### config.mk
export PLATFORM = asap7
export DESIGN_NAME = instr_mem_loader
export DESIGN_NICKNAME = d
export VERILOG_FILES = /design/src/rtl/instr_mem_loader.sv
export SDC_FILE = /design/constraint.sdc
export NUM_CORES = 1
export LEC_CHECK = 0
export BUFFER_PORTS_ARGS = -buffer_cell BUFx2_ASAP7_75t_R
export CORE_MARGIN = 0.75
export CORE_UTILIZATION = 40
export CORNER = BC
export DETAILED_ROUTE_END_ITERATION = 12
export GPL_TIMING_DRIVEN = 0
export PLACE_DENSITY = 0.65
export SETUP_SLACK_MARGIN = 5.0
export SLEW_MARGIN = 25
export SYNTH_ARGS = -nofsm -noshare
export SYNTH_HDL_FRONTEND = slang
export SYNTH_SLANG_ARGS = --single-unit
### constraint.sdc
# times in ps, capacitances in fF
create_clock -name i_clock -period 200 [get_ports i_clock]
set_input_delay 10 -clock i_clock [delete_from_list [all_inputs] [get_ports i_clock]]
set_output_delay 10 -clock i_clock [all_outputs]
set_load 5 [all_outputs]
### src/rtl/instr_mem_loader.sv
// Program-load front end: packs UART bytes into big-endian instruction
// words and writes them to instruction memory until HALT or memory full.
module instr_mem_loader #(
  parameter int DATA_WIDTH = 32,
  parameter int BYTE_WIDTH = 8,
  parameter int ADDR_WIDTH = 8,
  parameter int SIZEOP     = 6,
  parameter logic [SIZEOP-1:0] HALT_OP = '1
) (
  input  logic                  i_clock,
  input  logic                  i_reset,
  input  logic                  i_start,
  input  logic [BYTE_WIDTH-1:0] i_rx_data,
  input  logic                  i_rx_valid,
  output logic                  o_we,
  output logic [ADDR_WIDTH-1:0] o_addr,
  output logic [DATA_WIDTH-1:0] o_data,
  output logic                  o_busy,
  output logic                  o_done,
  output logic                  o_overflow,
  output logic [ADDR_WIDTH:0]   o_count
);

  localparam int NBYTES = DATA_WIDTH / BYTE_WIDTH;
  localparam int CW = (NBYTES > 1) ? $clog2(NBYTES) : 1;
  localparam logic [CW-1:0] LAST_BYTE = CW'(NBYTES - 1);

  typedef enum logic [1:0] {
    IDLE = 2'd0,
    RECV = 2'd1,
    DONE = 2'd2
  } state_t;

  state_t state, next_state;

  logic [DATA_WIDTH-1:0] word_buf;
  logic [DATA_WIDTH-1:0] word_next;
  logic [ADDR_WIDTH-1:0] addr;
  logic [CW-1:0]         byte_cnt;
  logic                  start_ok;
  logic                  byte_ok;
  logic                  word_done;
  logic                  is_halt;
  logic                  at_last;

  assign start_ok  = i_start && (state != RECV);
  assign byte_ok   = i_rx_valid && (state == RECV);
  assign word_next = {word_buf[DATA_WIDTH-BYTE_WIDTH-1:0], i_rx_data};
  assign word_done = byte_ok && (byte_cnt == LAST_BYTE);
  assign is_halt   = word_next[DATA_WIDTH-1 -: SIZEOP] == HALT_OP;
  assign at_last   = addr == '1;

  always_ff @(posedge i_clock) begin
    if (i_reset) state <= IDLE;
    else         state <= next_state;
  end

  always_comb begin
    next_state = state;
    unique case (state)
      IDLE: if (i_start) next_state = RECV;
      RECV: if (word_done && (is_halt || at_last))
              next_state = DONE;
      DONE: if (i_start) next_state = RECV;
      default: next_state = IDLE;
    endcase
  end

  always_comb begin
    o_busy = (state == RECV);
    o_done = (state == DONE);
  end

  // The terminal word is written on the same edge that enters DONE.
  always_ff @(posedge i_clock) begin
    if (i_reset) begin
      o_we       <= 1'b0;
      o_addr     <= '0;
      o_data     <= '0;
      o_overflow <= 1'b0;
      o_count    <= '0;
      word_buf   <= '0;
      addr       <= '0;
      byte_cnt   <= '0;
    end else begin
      o_we <= 1'b0;
      if (start_ok) begin
        addr       <= '0;
        byte_cnt   <= '0;
        word_buf   <= '0;
        o_count    <= '0;
        o_overflow <= 1'b0;
      end else if (byte_ok) begin
        word_buf <= word_next;
        byte_cnt <= byte_cnt + CW'(1);
        if (word_done) begin
          o_we       <= 1'b1;
          o_addr     <= addr;
          o_data     <= word_next;
          addr       <= addr + ADDR_WIDTH'(1);
          o_count    <= o_count + (ADDR_WIDTH+1)'(1);
          o_overflow <= at_last && !is_halt;
        end
      end
    end
  end

endmodule

==> impl_metrics.ini, run 1 <==
[route]
ant_nets = 0
dr.pass1.iters = 4
vias_per_cell = 6.524
top_layer = M5
route.detailed.drc = 0
dr_wl_m4_um = 78
m2Wirelength_um = 442
drt-total-wl_um = 1053
vias = 3895
routedWlPerCell_um = 1.764
drt_iter0_markers = 75
wl_m3_um = 498

[timing]
max_freq_mhz = 5335
setup-violations-final = 0
hold_viol = 0
fin_tns_setup_ps = 0
rsz0062_at_grt = no
drv_slew = 0
fin_skew_ps = 3.143
tightest_slew_ps = 41.11
finalCritPeriodShare_pct = 93.72
whs_ps = 2.294
timing.slew.headroom_pct = 87.15
post-route-min-period_ps = 187.4

[cts]
clk_latency_ps = 49
tritoncts = built
cts_buffers = 9
cts-root-buf = BUFx4
cts_setup_buffers = 0
clk_pin_slew_worst_paths_ps = 20
clock_path_buffers = 2
clock-sinks = 87
cts_max_level = 3

[die]
fp.dieArea_um2 = 174.3
fp.dieH_um = 13.20
io_pins = 65
fp.dieW_um = 13.20
initial_core_util_pct = 40.45
core_um2 = 135.4
rows = 43

[placement]
hpwl_um = 754.8
place.port_buffers = 64
gp_congestion = 0.5444
placed_cells = 569

[synthesis]
synth_fa_ha_area_share_pct = 0
syn_nets = 431
synth_area_um2 = 54.78
ys.warnings.count = 1
synth_comb_area_leader = simple AND/OR/NAND/NOR gates
ys_seq_area_share_pct = 46.31
synth_simple_gate_area_share_pct = 20.63
synth_cell_types = 27
synth-xor-area-share_pct = 0.8784
syn_avg_cell_area_um2 = 0.1307
synth-seq-cells = 87
syn_inst = 419
synth_compound_area_share_pct = 20.15

[power_and_ir_drop]
power_mw = 1.258
power_density_mw_per_mm2 = 19280
max-vdd-ir-drop_v = 0.006602
leakagePower_nw = 45.01

[grt]
grt_max_degree = 15
grt_pass1_wl_um = 1715
grt_overflow = 0
track_usage_pct = 7.655
grt_pass1_vias = 3653

[job]
cap_violations = 0

[cells_and_area]
instances_no_fill = 597
syn_to_final_growth_pct = 19.08
final_layout_size_suffix_gt1_share_pct = 45.21
nNetsFinal = 519
n_antenna_cell = 0
fin_util_pct = 48.17

[setup_path]
r2r_slack_ps = 13
crit_type = register to register
r2r-end = state[1]
cp_data_required_time_ps = 243
r2r-start = state[1]
r2r_cells = 7
end_kind = register
crit_fanout = 10
worstSetupStartpointType = register
crit_arrival_ps = 230

[worst_hold_path]
min_path_cells = 4
hold_class = input pin to register
holdPathEnd = o_count[4]
min_from = i_rx_valid

[status]
status = complete, no violations
-- metrics by stage --
stage	setup WS, ps	instance area (µm²)
after detailed placement	6.183	61.95
after global placement	7.207	61.95
after CTS	8.602	65.19
after global routing	7.167	65.23
final	12.57	65.23
after floorplan	24.51	54.78
-- state kept, by name, summed over array words and instances, names as in the netlist --
name        flops
o_data         32
byte_cnt        2
o_overflow      1
addr            8
state           2
o_we            1
o_addr          8
word_buf       24
o_count         9
-- cells by family (layout without fill, tap and decap cells) --
family                 count (synthesis)  after routing
XOR/XNOR                               3              3
AND/OR/NAND/NOR                      125            125
AO/OA/AOI/OAI                         89             89
flip-flops                            87             87
buffers and inverters                115            207
-- cells in the final DEF, fill, tap and decap left out, drive strengths merged --
master	count
AND2	8
AND3	16
AND4	3
AND5	5
AO21	7
AO31	6
AOI21	1
BUF	118
DFFHQN	87
INV	89
NAND2	49
NOR2	6
OA21	3
OA211	66
OA31	2
OAI21	4
OR2	19
OR3	10
OR4	6
OR5	3
XNOR2	3
-- worst max-delay path by stage --
stage	start	to	slack [ps]
after floorplan	state[0]	o_addr[0]	25
after global placement	state[0]	o_data[7]	7
after detailed placement	state[0]	o_data[2]	6
after CTS	state[0]	o_data[2]	9
after global routing	state[1]	state[1]	7
final	state[1]	state[1]	13
-- worst max-delay path, cell delays in order (launching register included) --
cell and delay, ps:
DFFHQNx2 51, INVx3 9, OR5x1 37, BUFx6f 21, BUFx12f 17, AO21x1 21, AOI21x1 9, BUFx2 13
-- repair_timing --
item	in CTS	in global routing
resized for setup	0	3
hold endpoints to repair	20	0
setup endpoints to repair	0	10
hold buffers	13	0
-- report_power, final --
group,switching [mW],internal (mW)
registers,0.00646,0.663
clock network,0.234,0.287
logic,0.0364,0.0296
-- synth_stat cells (all sizes together) --
master	count	area (µm²)
NOR2	6	0.5249
OA21	3	0.3062
AOI21	1	0.1166
INV	87	3.849
BUF	28	2.741
AO31	6	1.400
AND5	5	0.5832
XNOR2	3	0.4811
DFFHQN	87	25.37
OA211	66	7.698
OR5	3	0.3499
AO21	7	0.6124
OA31	2	0.4374
AND3	16	1.400
OR2	19	1.662
AND2	8	0.6998
NAND2	49	4.287
OAI21	4	0.4666
OR3	10	0.8748
OR4	6	0.6124
AND4	3	0.3062
-- routing by layer --
| metal | global-route usage (%) | vias to the layer above |
|---|---|---|
| M1 | - | 1551 |
| M2 | 17.51 | 2080 |
| M3 | 14.37 | 215 |
| M4 | 2.840 | 49 |
| M5 | 2.861 | 0 |
| M6 | 0 | 0 |
| M7 | 0 | - |
-- layout make-up --
| class | instances | area, µm² |
|---|---|---|
| multi-input combinational | 217 | 22.82 |
| inverter | 87 | 3.849 |
| fill | 696 | 70.19 |
| clock buffer | 13 | 2.100 |
| buffer | 28 | 2.756 |
| tap | 86 | 2.508 |
| clock inverter | 2 | 0.1895 |
| timing repair buffer | 77 | 5.613 |
| sequential | 87 | 25.40 |
(Power assumes the default switching activity.)
==> run 2: changes to the inputs <==
--- a/config.mk
+++ b/config.mk
@@ -11,9 +11,8 @@
 export CORNER = BC
 export DETAILED_ROUTE_END_ITERATION = 12
 export GPL_TIMING_DRIVEN = 0
-export PLACE_DENSITY = 0.65
+export PLACE_DENSITY = 0.57
 export SETUP_SLACK_MARGIN = 5.0
-export SLEW_MARGIN = 25
 export SYNTH_ARGS = -nofsm -noshare
 export SYNTH_HDL_FRONTEND = slang
 export SYNTH_SLANG_ARGS = --single-unit
==> impl_metrics.ini, run 2 (synthesis results as in run 1) <==
[setup_path]
r2r-end = state[1]
crit_type = register to register
r2r_slack_ps = 11
r2r-start = state[0]
crit_arrival_ps = 232
critical_path.startpoint = state[0]
cp_data_required_time_ps = 243
worstSetupStartpointType = register
crit_fanout = 10
cp-endpoint = state[1]
end_kind = register
r2r_cells = 7

[cells_and_area]
nNetsFinal = 521
final_common_cell = BUFx2
syn_to_final_growth_pct = 18.69
n_antenna_cell = 0
top_regs = o_data: 32 flops, word_buf: 24 flops, o_count: 9 flops
top_register = o_data
mostFrequentLayoutCells = BUFx2, INVx1, DFFHQNx1
fillers = 732
fin_area_um2 = 65.01
largest_reg_flops = 32
final_layout_size_suffix_gt1_share_pct = 45.53

[timing]
max_freq_mhz = 5286
tightest_slew_ps = 40.14
finalCritPeriodShare_pct = 94.58
drv_slew = 0
timing.slew.headroom_pct = 87.45
whs_ps = 3.025
fin_tns_setup_ps = 0
post-route-min-period_ps = 189.2
setup-violations-final = 0
fin_skew_ps = 3.307
rsz0062_at_grt = no
hold_viol = 0

[grt]
grt_overflow = 0
grt_pass1_wl_um = 1727
track_usage_pct = 7.763
grt_max_degree = 15
grt_pass1_vias = 3589

[power_and_ir_drop]
p_int_mw = 0.9082
power_frac_seq_pct = 56.4
switching_power_mw = 0.2787
swShare_pct = 23.48
pwr-share-clk_pct = 37.9
power_density_mw_per_mm2 = 18260
max-vdd-ir-drop_v = 0.005606
pwr-share-comb_pct = 5.7
leakagePower_nw = 44.65

[placement]
gp_congestion = 0.5286
post_dp_cell_area_um2 = 61.95
place.port_buffers = 64
hpwl_um = 768.3

[cts]
cts_max_level = 3
tritoncts = built
clk_latency_ps = 49
clock_path_buffers = 2
clk_pin_slew_worst_paths_ps = 19
clock-sinks = 87
cts-root-buf = BUFx4
cts_buffers = 9

[route]
route.detailed.drc = 0
routedWlPerCell_um = 1.773
m2Wirelength_um = 471
wl_m3_um = 494
ant_nets = 0
dr.pass1.iters = 4
vias_per_cell = 6.425
drt_iter0_markers = 111
vias = 3855
drt-total-wl_um = 1064
dr_wl_m4_um = 63

[die]
fp.dieArea_um2 = 174.3
fp.dieH_um = 13.20
fp.dieW_um = 13.20
initial_core_util_pct = 40.45
rows = 43
io_pins = 65
core_um2 = 135.4

[worst_hold_path]
hold_class = input pin to register

[job]
cap_violations = 0

[status]
status = complete, no violations
[run 2: changes by cell type in the layout (fill, tap and decap cells not counted), sizes merged]
cell / change
BUF: +2
INV: +1
[run 2: per-stage QoR]
step / setup slack, ps / util (%) / cells / total power, mW
after floorplan: 24.51 / - / 419 / 0.7412
after global placement: 6.883 / 45.75 / 569 / 0.7570
after detailed placement: 6.102 / 45.75 / 569 / 0.7571
after CTS: 8.293 / 47.92 / 599 / 1.194
after global routing: 6.875 / 48.01 / 600 / 1.217
final: 10.84 / 48.01 / 600 / 1.187
[run 2: worst min-delay path by stage]
| stage | slack (ps) | start | cells past startpoint | end |
|---|---|---|---|---|
| after floorplan | 5 | i_reset | 1 | state[1] |
| after global placement | 19 | i_reset | 2 | state[1] |
| after detailed placement | 20 | i_reset | 2 | state[1] |
| after CTS | 1 | i_rx_valid | 4 | o_count[4] |
| after global routing | 0.9 | i_rx_valid | 4 | o_count[4] |
| final | 3 | i_rx_valid | 4 | o_count[4] |
[run 2: worst max-delay path: stages, from the launching register on]
cell and delay (ps):
DFFHQNx2 50, BUFx3 18, OR5x1 31, BUFx6f 20
BUFx12f 17, AO21x1 21, AOI21x1 9, BUFx2 13
[run 2: cell type report]
class,count,area (µm²),share of cell area (%)
Sequential cell,87,25.40,39.07
Tap cell,86,2.508,3.857
Multi-Input combinational cell,217,22.82,35.10
Inverter,87,3.849,5.921
Buffer,28,2.741,4.216
Clock buffer,13,1.662,2.557
Timing Repair Buffer,79,5.774,8.881
Clock inverter,3,0.2624,0.4037
[run 2: per-layer routing]
layer	track usage, %	part of all wire, %	vias to the layer above
M2	17.79	44	2080
M6	0	0	0
M3	14.69	46	173
M1	-	-	1556
M7	0	0	-
M5	3.004	3.3	0
M4	2.590	5.9	46
[run 2: power groups by stage]
stage / Combinational (mW) / Clock (mW) / Sequential, mW
4_1_cts: 0.0666 / 0.458 / 0.670
3_3_place_gp: 0.0608 / 0 / 0.696
2_1_floorplan: 0.0458 / 0 / 0.695
3_5_place_dp: 0.0609 / 0 / 0.696
6_report: 0.0674 / 0.450 / 0.670
5_1_grt: 0.0711 / 0.476 / 0.670
[run 2: repair_timing]
item	CTS	global route
resized for setup	0	2
endpoints found under the setup margin	0	10
endpoints found under the hold margin	20	0
hold buffers	14	0
setup buffers	0	1
==> run 3: changes to the inputs <==
--- a/config.mk
+++ b/config.mk
@@ -11,7 +11,7 @@
 export CORNER = BC
 export DETAILED_ROUTE_END_ITERATION = 12
 export GPL_TIMING_DRIVEN = 0
-export PLACE_DENSITY = 0.57
+export PLACE_DENSITY_LB_ADDON = 0.3
 export SETUP_SLACK_MARGIN = 5.0
 export SYNTH_ARGS = -nofsm -noshare
 export SYNTH_HDL_FRONTEND = slang
==> impl_metrics.ini, run 3 (synthesis results as in run 1) <==
[setup_path]
crit_type = register to register
r2r-start = state[1]
r2r-end = state[1]
crit_arrival_ps = 234
worstSetupStartpointType = register
cp_data_required_time_ps = 244
r2r_slack_ps = 10
r2r_cells = 7
end_kind = register
crit_fanout = 10

[worst_hold_path]
hold_class = input pin to register
holdPathEnd = state[1]
min_from = i_start
min_path_cells = 5

[die]
fp.dieH_um = 13.20
rows = 43
io_pins = 65
core_um2 = 135.4
fp.dieArea_um2 = 174.3
initial_core_util_pct = 40.45
fp.dieW_um = 13.20

[timing]
fin_tns_setup_ps = 0
timing.slew.headroom_pct = 87.40
max_freq_mhz = 5257
fin_skew_ps = 3.289
finalCritPeriodShare_pct = 95.12
setup-violations-final = 0
tightest_slew_ps = 40.31
post-route-min-period_ps = 190.2
drv_slew = 0
hold_viol = 0
rsz0062_at_grt = no

[cts]
clk_pin_slew_worst_paths_ps = 20
cts_max_level = 3
cts_setup_buffers = 0
cts_buffers = 9
tritoncts = built
clock_path_buffers = 2
cts-root-buf = BUFx4
clock-sinks = 87
clk_latency_ps = 50

[placement]
placed_cells = 569
hpwl_um = 767.5
place.port_buffers = 64
gp_congestion = 0.5409

[cells_and_area]
largest_reg_flops = 32
final_common_cell = BUFx2
n_antenna_cell = 0
mostFrequentLayoutCells = BUFx2, DFFHQNx1, INVx1
nNetsFinal = 521
top_register = o_data
syn_to_final_growth_pct = 18.79
final_layout_size_suffix_gt1_share_pct = 45.33
top_regs = o_data: 32 flops, word_buf: 24 flops, o_count: 9 flops
instances_no_fill = 600

[route]
ant_nets = 0
vias = 3894
drt_iter0_markers = 65
route.detailed.drc = 0
dr.pass1.iters = 4
drt-total-wl_um = 1047
vias_per_cell = 6.490
routedWlPerCell_um = 1.745

[job]
cap_violations = 0

[grt]
track_usage_pct = 7.669
grt_pass1_vias = 3754
grt_pass1_wl_um = 1732
grt_overflow = 0
grt_max_degree = 16

[power_and_ir_drop]
power_density_mw_per_mm2 = 18430
leakagePower_nw = 44.68
max-vdd-ir-drop_v = 0.005755

[status]
status = complete, no violations
## run 3: cell count changes in the layout (fill, tap and decap cells not counted)
cell      before  now
BUFx2         95   94
DFFHQNx1      85   86
DFFHQNx2       2    1
INVx3          3    2
INVx5          0    1
INVx6          1    2
## run 3: worst max-delay path by stage
stage	startpoint	to	slack, ps	cells after the start
final	state[1]	state[1]	10	7
after global routing	state[1]	state[1]	7	7
after CTS	state[0]	o_data[4]	7	5
after detailed placement	state[0]	o_data[2]	5	5
after global placement	state[0]	o_data[4]	7	5
after floorplan	state[0]	o_addr[0]	25	5
## run 3: final cells by class
cell class | instances | area, µm²
fill | 728 | 70.35
sequential | 87 | 25.38
multi-input combinational | 217 | 22.82
timing repair buffer | 79 | 5.759
inverter | 87 | 3.849
buffer | 28 | 2.756
tap | 86 | 2.508
clock buffer | 12 | 1.589
clock inverter | 4 | 0.4082
## run 3: power by group
group | leakage (nW) | switching [mW] | total (mW) | internal (mW)
logic | 28.7 | 0.0361 | 0.0664 | 0.0302
clock network | 1.64 | 0.249 | 0.463 | 0.214
registers | 14.4 | 0.00655 | 0.670 | 0.663
## run 3: worst max-delay path, cell delays in order (launching register included)
cell      delay, ps
DFFHQNx1         53
INVx3            11
OR5x1            37
BUFx6f           20
BUFx12f          17
AO21x1           21
AOI21x1           9
BUFx2            13
## run 3: what timing repair did
item                       4_1_cts  5_1_grt
setup endpoints to repair        0        9
resized for setup                0        2
hold endpoints to repair        20        0
hold buffers                    15        0
## run 3: routing by layer
| layer | vias to the layer above | share of wire, % | track usage (%) | wire (µm) |
|---|---|---|---|---|
| M7 | - | 0 | 0 | 0 |
| M6 | 0 | 0 | 0 | 0 |
| M5 | 0 | 3.0 | 2.527 | 31 |
| M4 | 49 | 7.5 | 2.840 | 79 |
| M3 | 195 | 48 | 14.93 | 501 |
| M2 | 2094 | 42 | 17.19 | 435 |
| M1 | 1556 | - | - | - |
## run 3: metrics by stage
stage	hold slack (ps)	setup slack, ps	total power [mW]	utilization (%)	cell area [µm²]
floorplan	4.734	24.51	0.7412	-	54.78
global placement	18.93	6.875	0.7563	45.75	61.95
detailed placement	18.55	5.434	0.7566	45.75	61.95
CTS	2.626	6.847	1.202	48.03	65.04
global route	2.170	7.091	1.224	48.05	65.07
finish	4.989	9.765	1.199	48.05	65.07
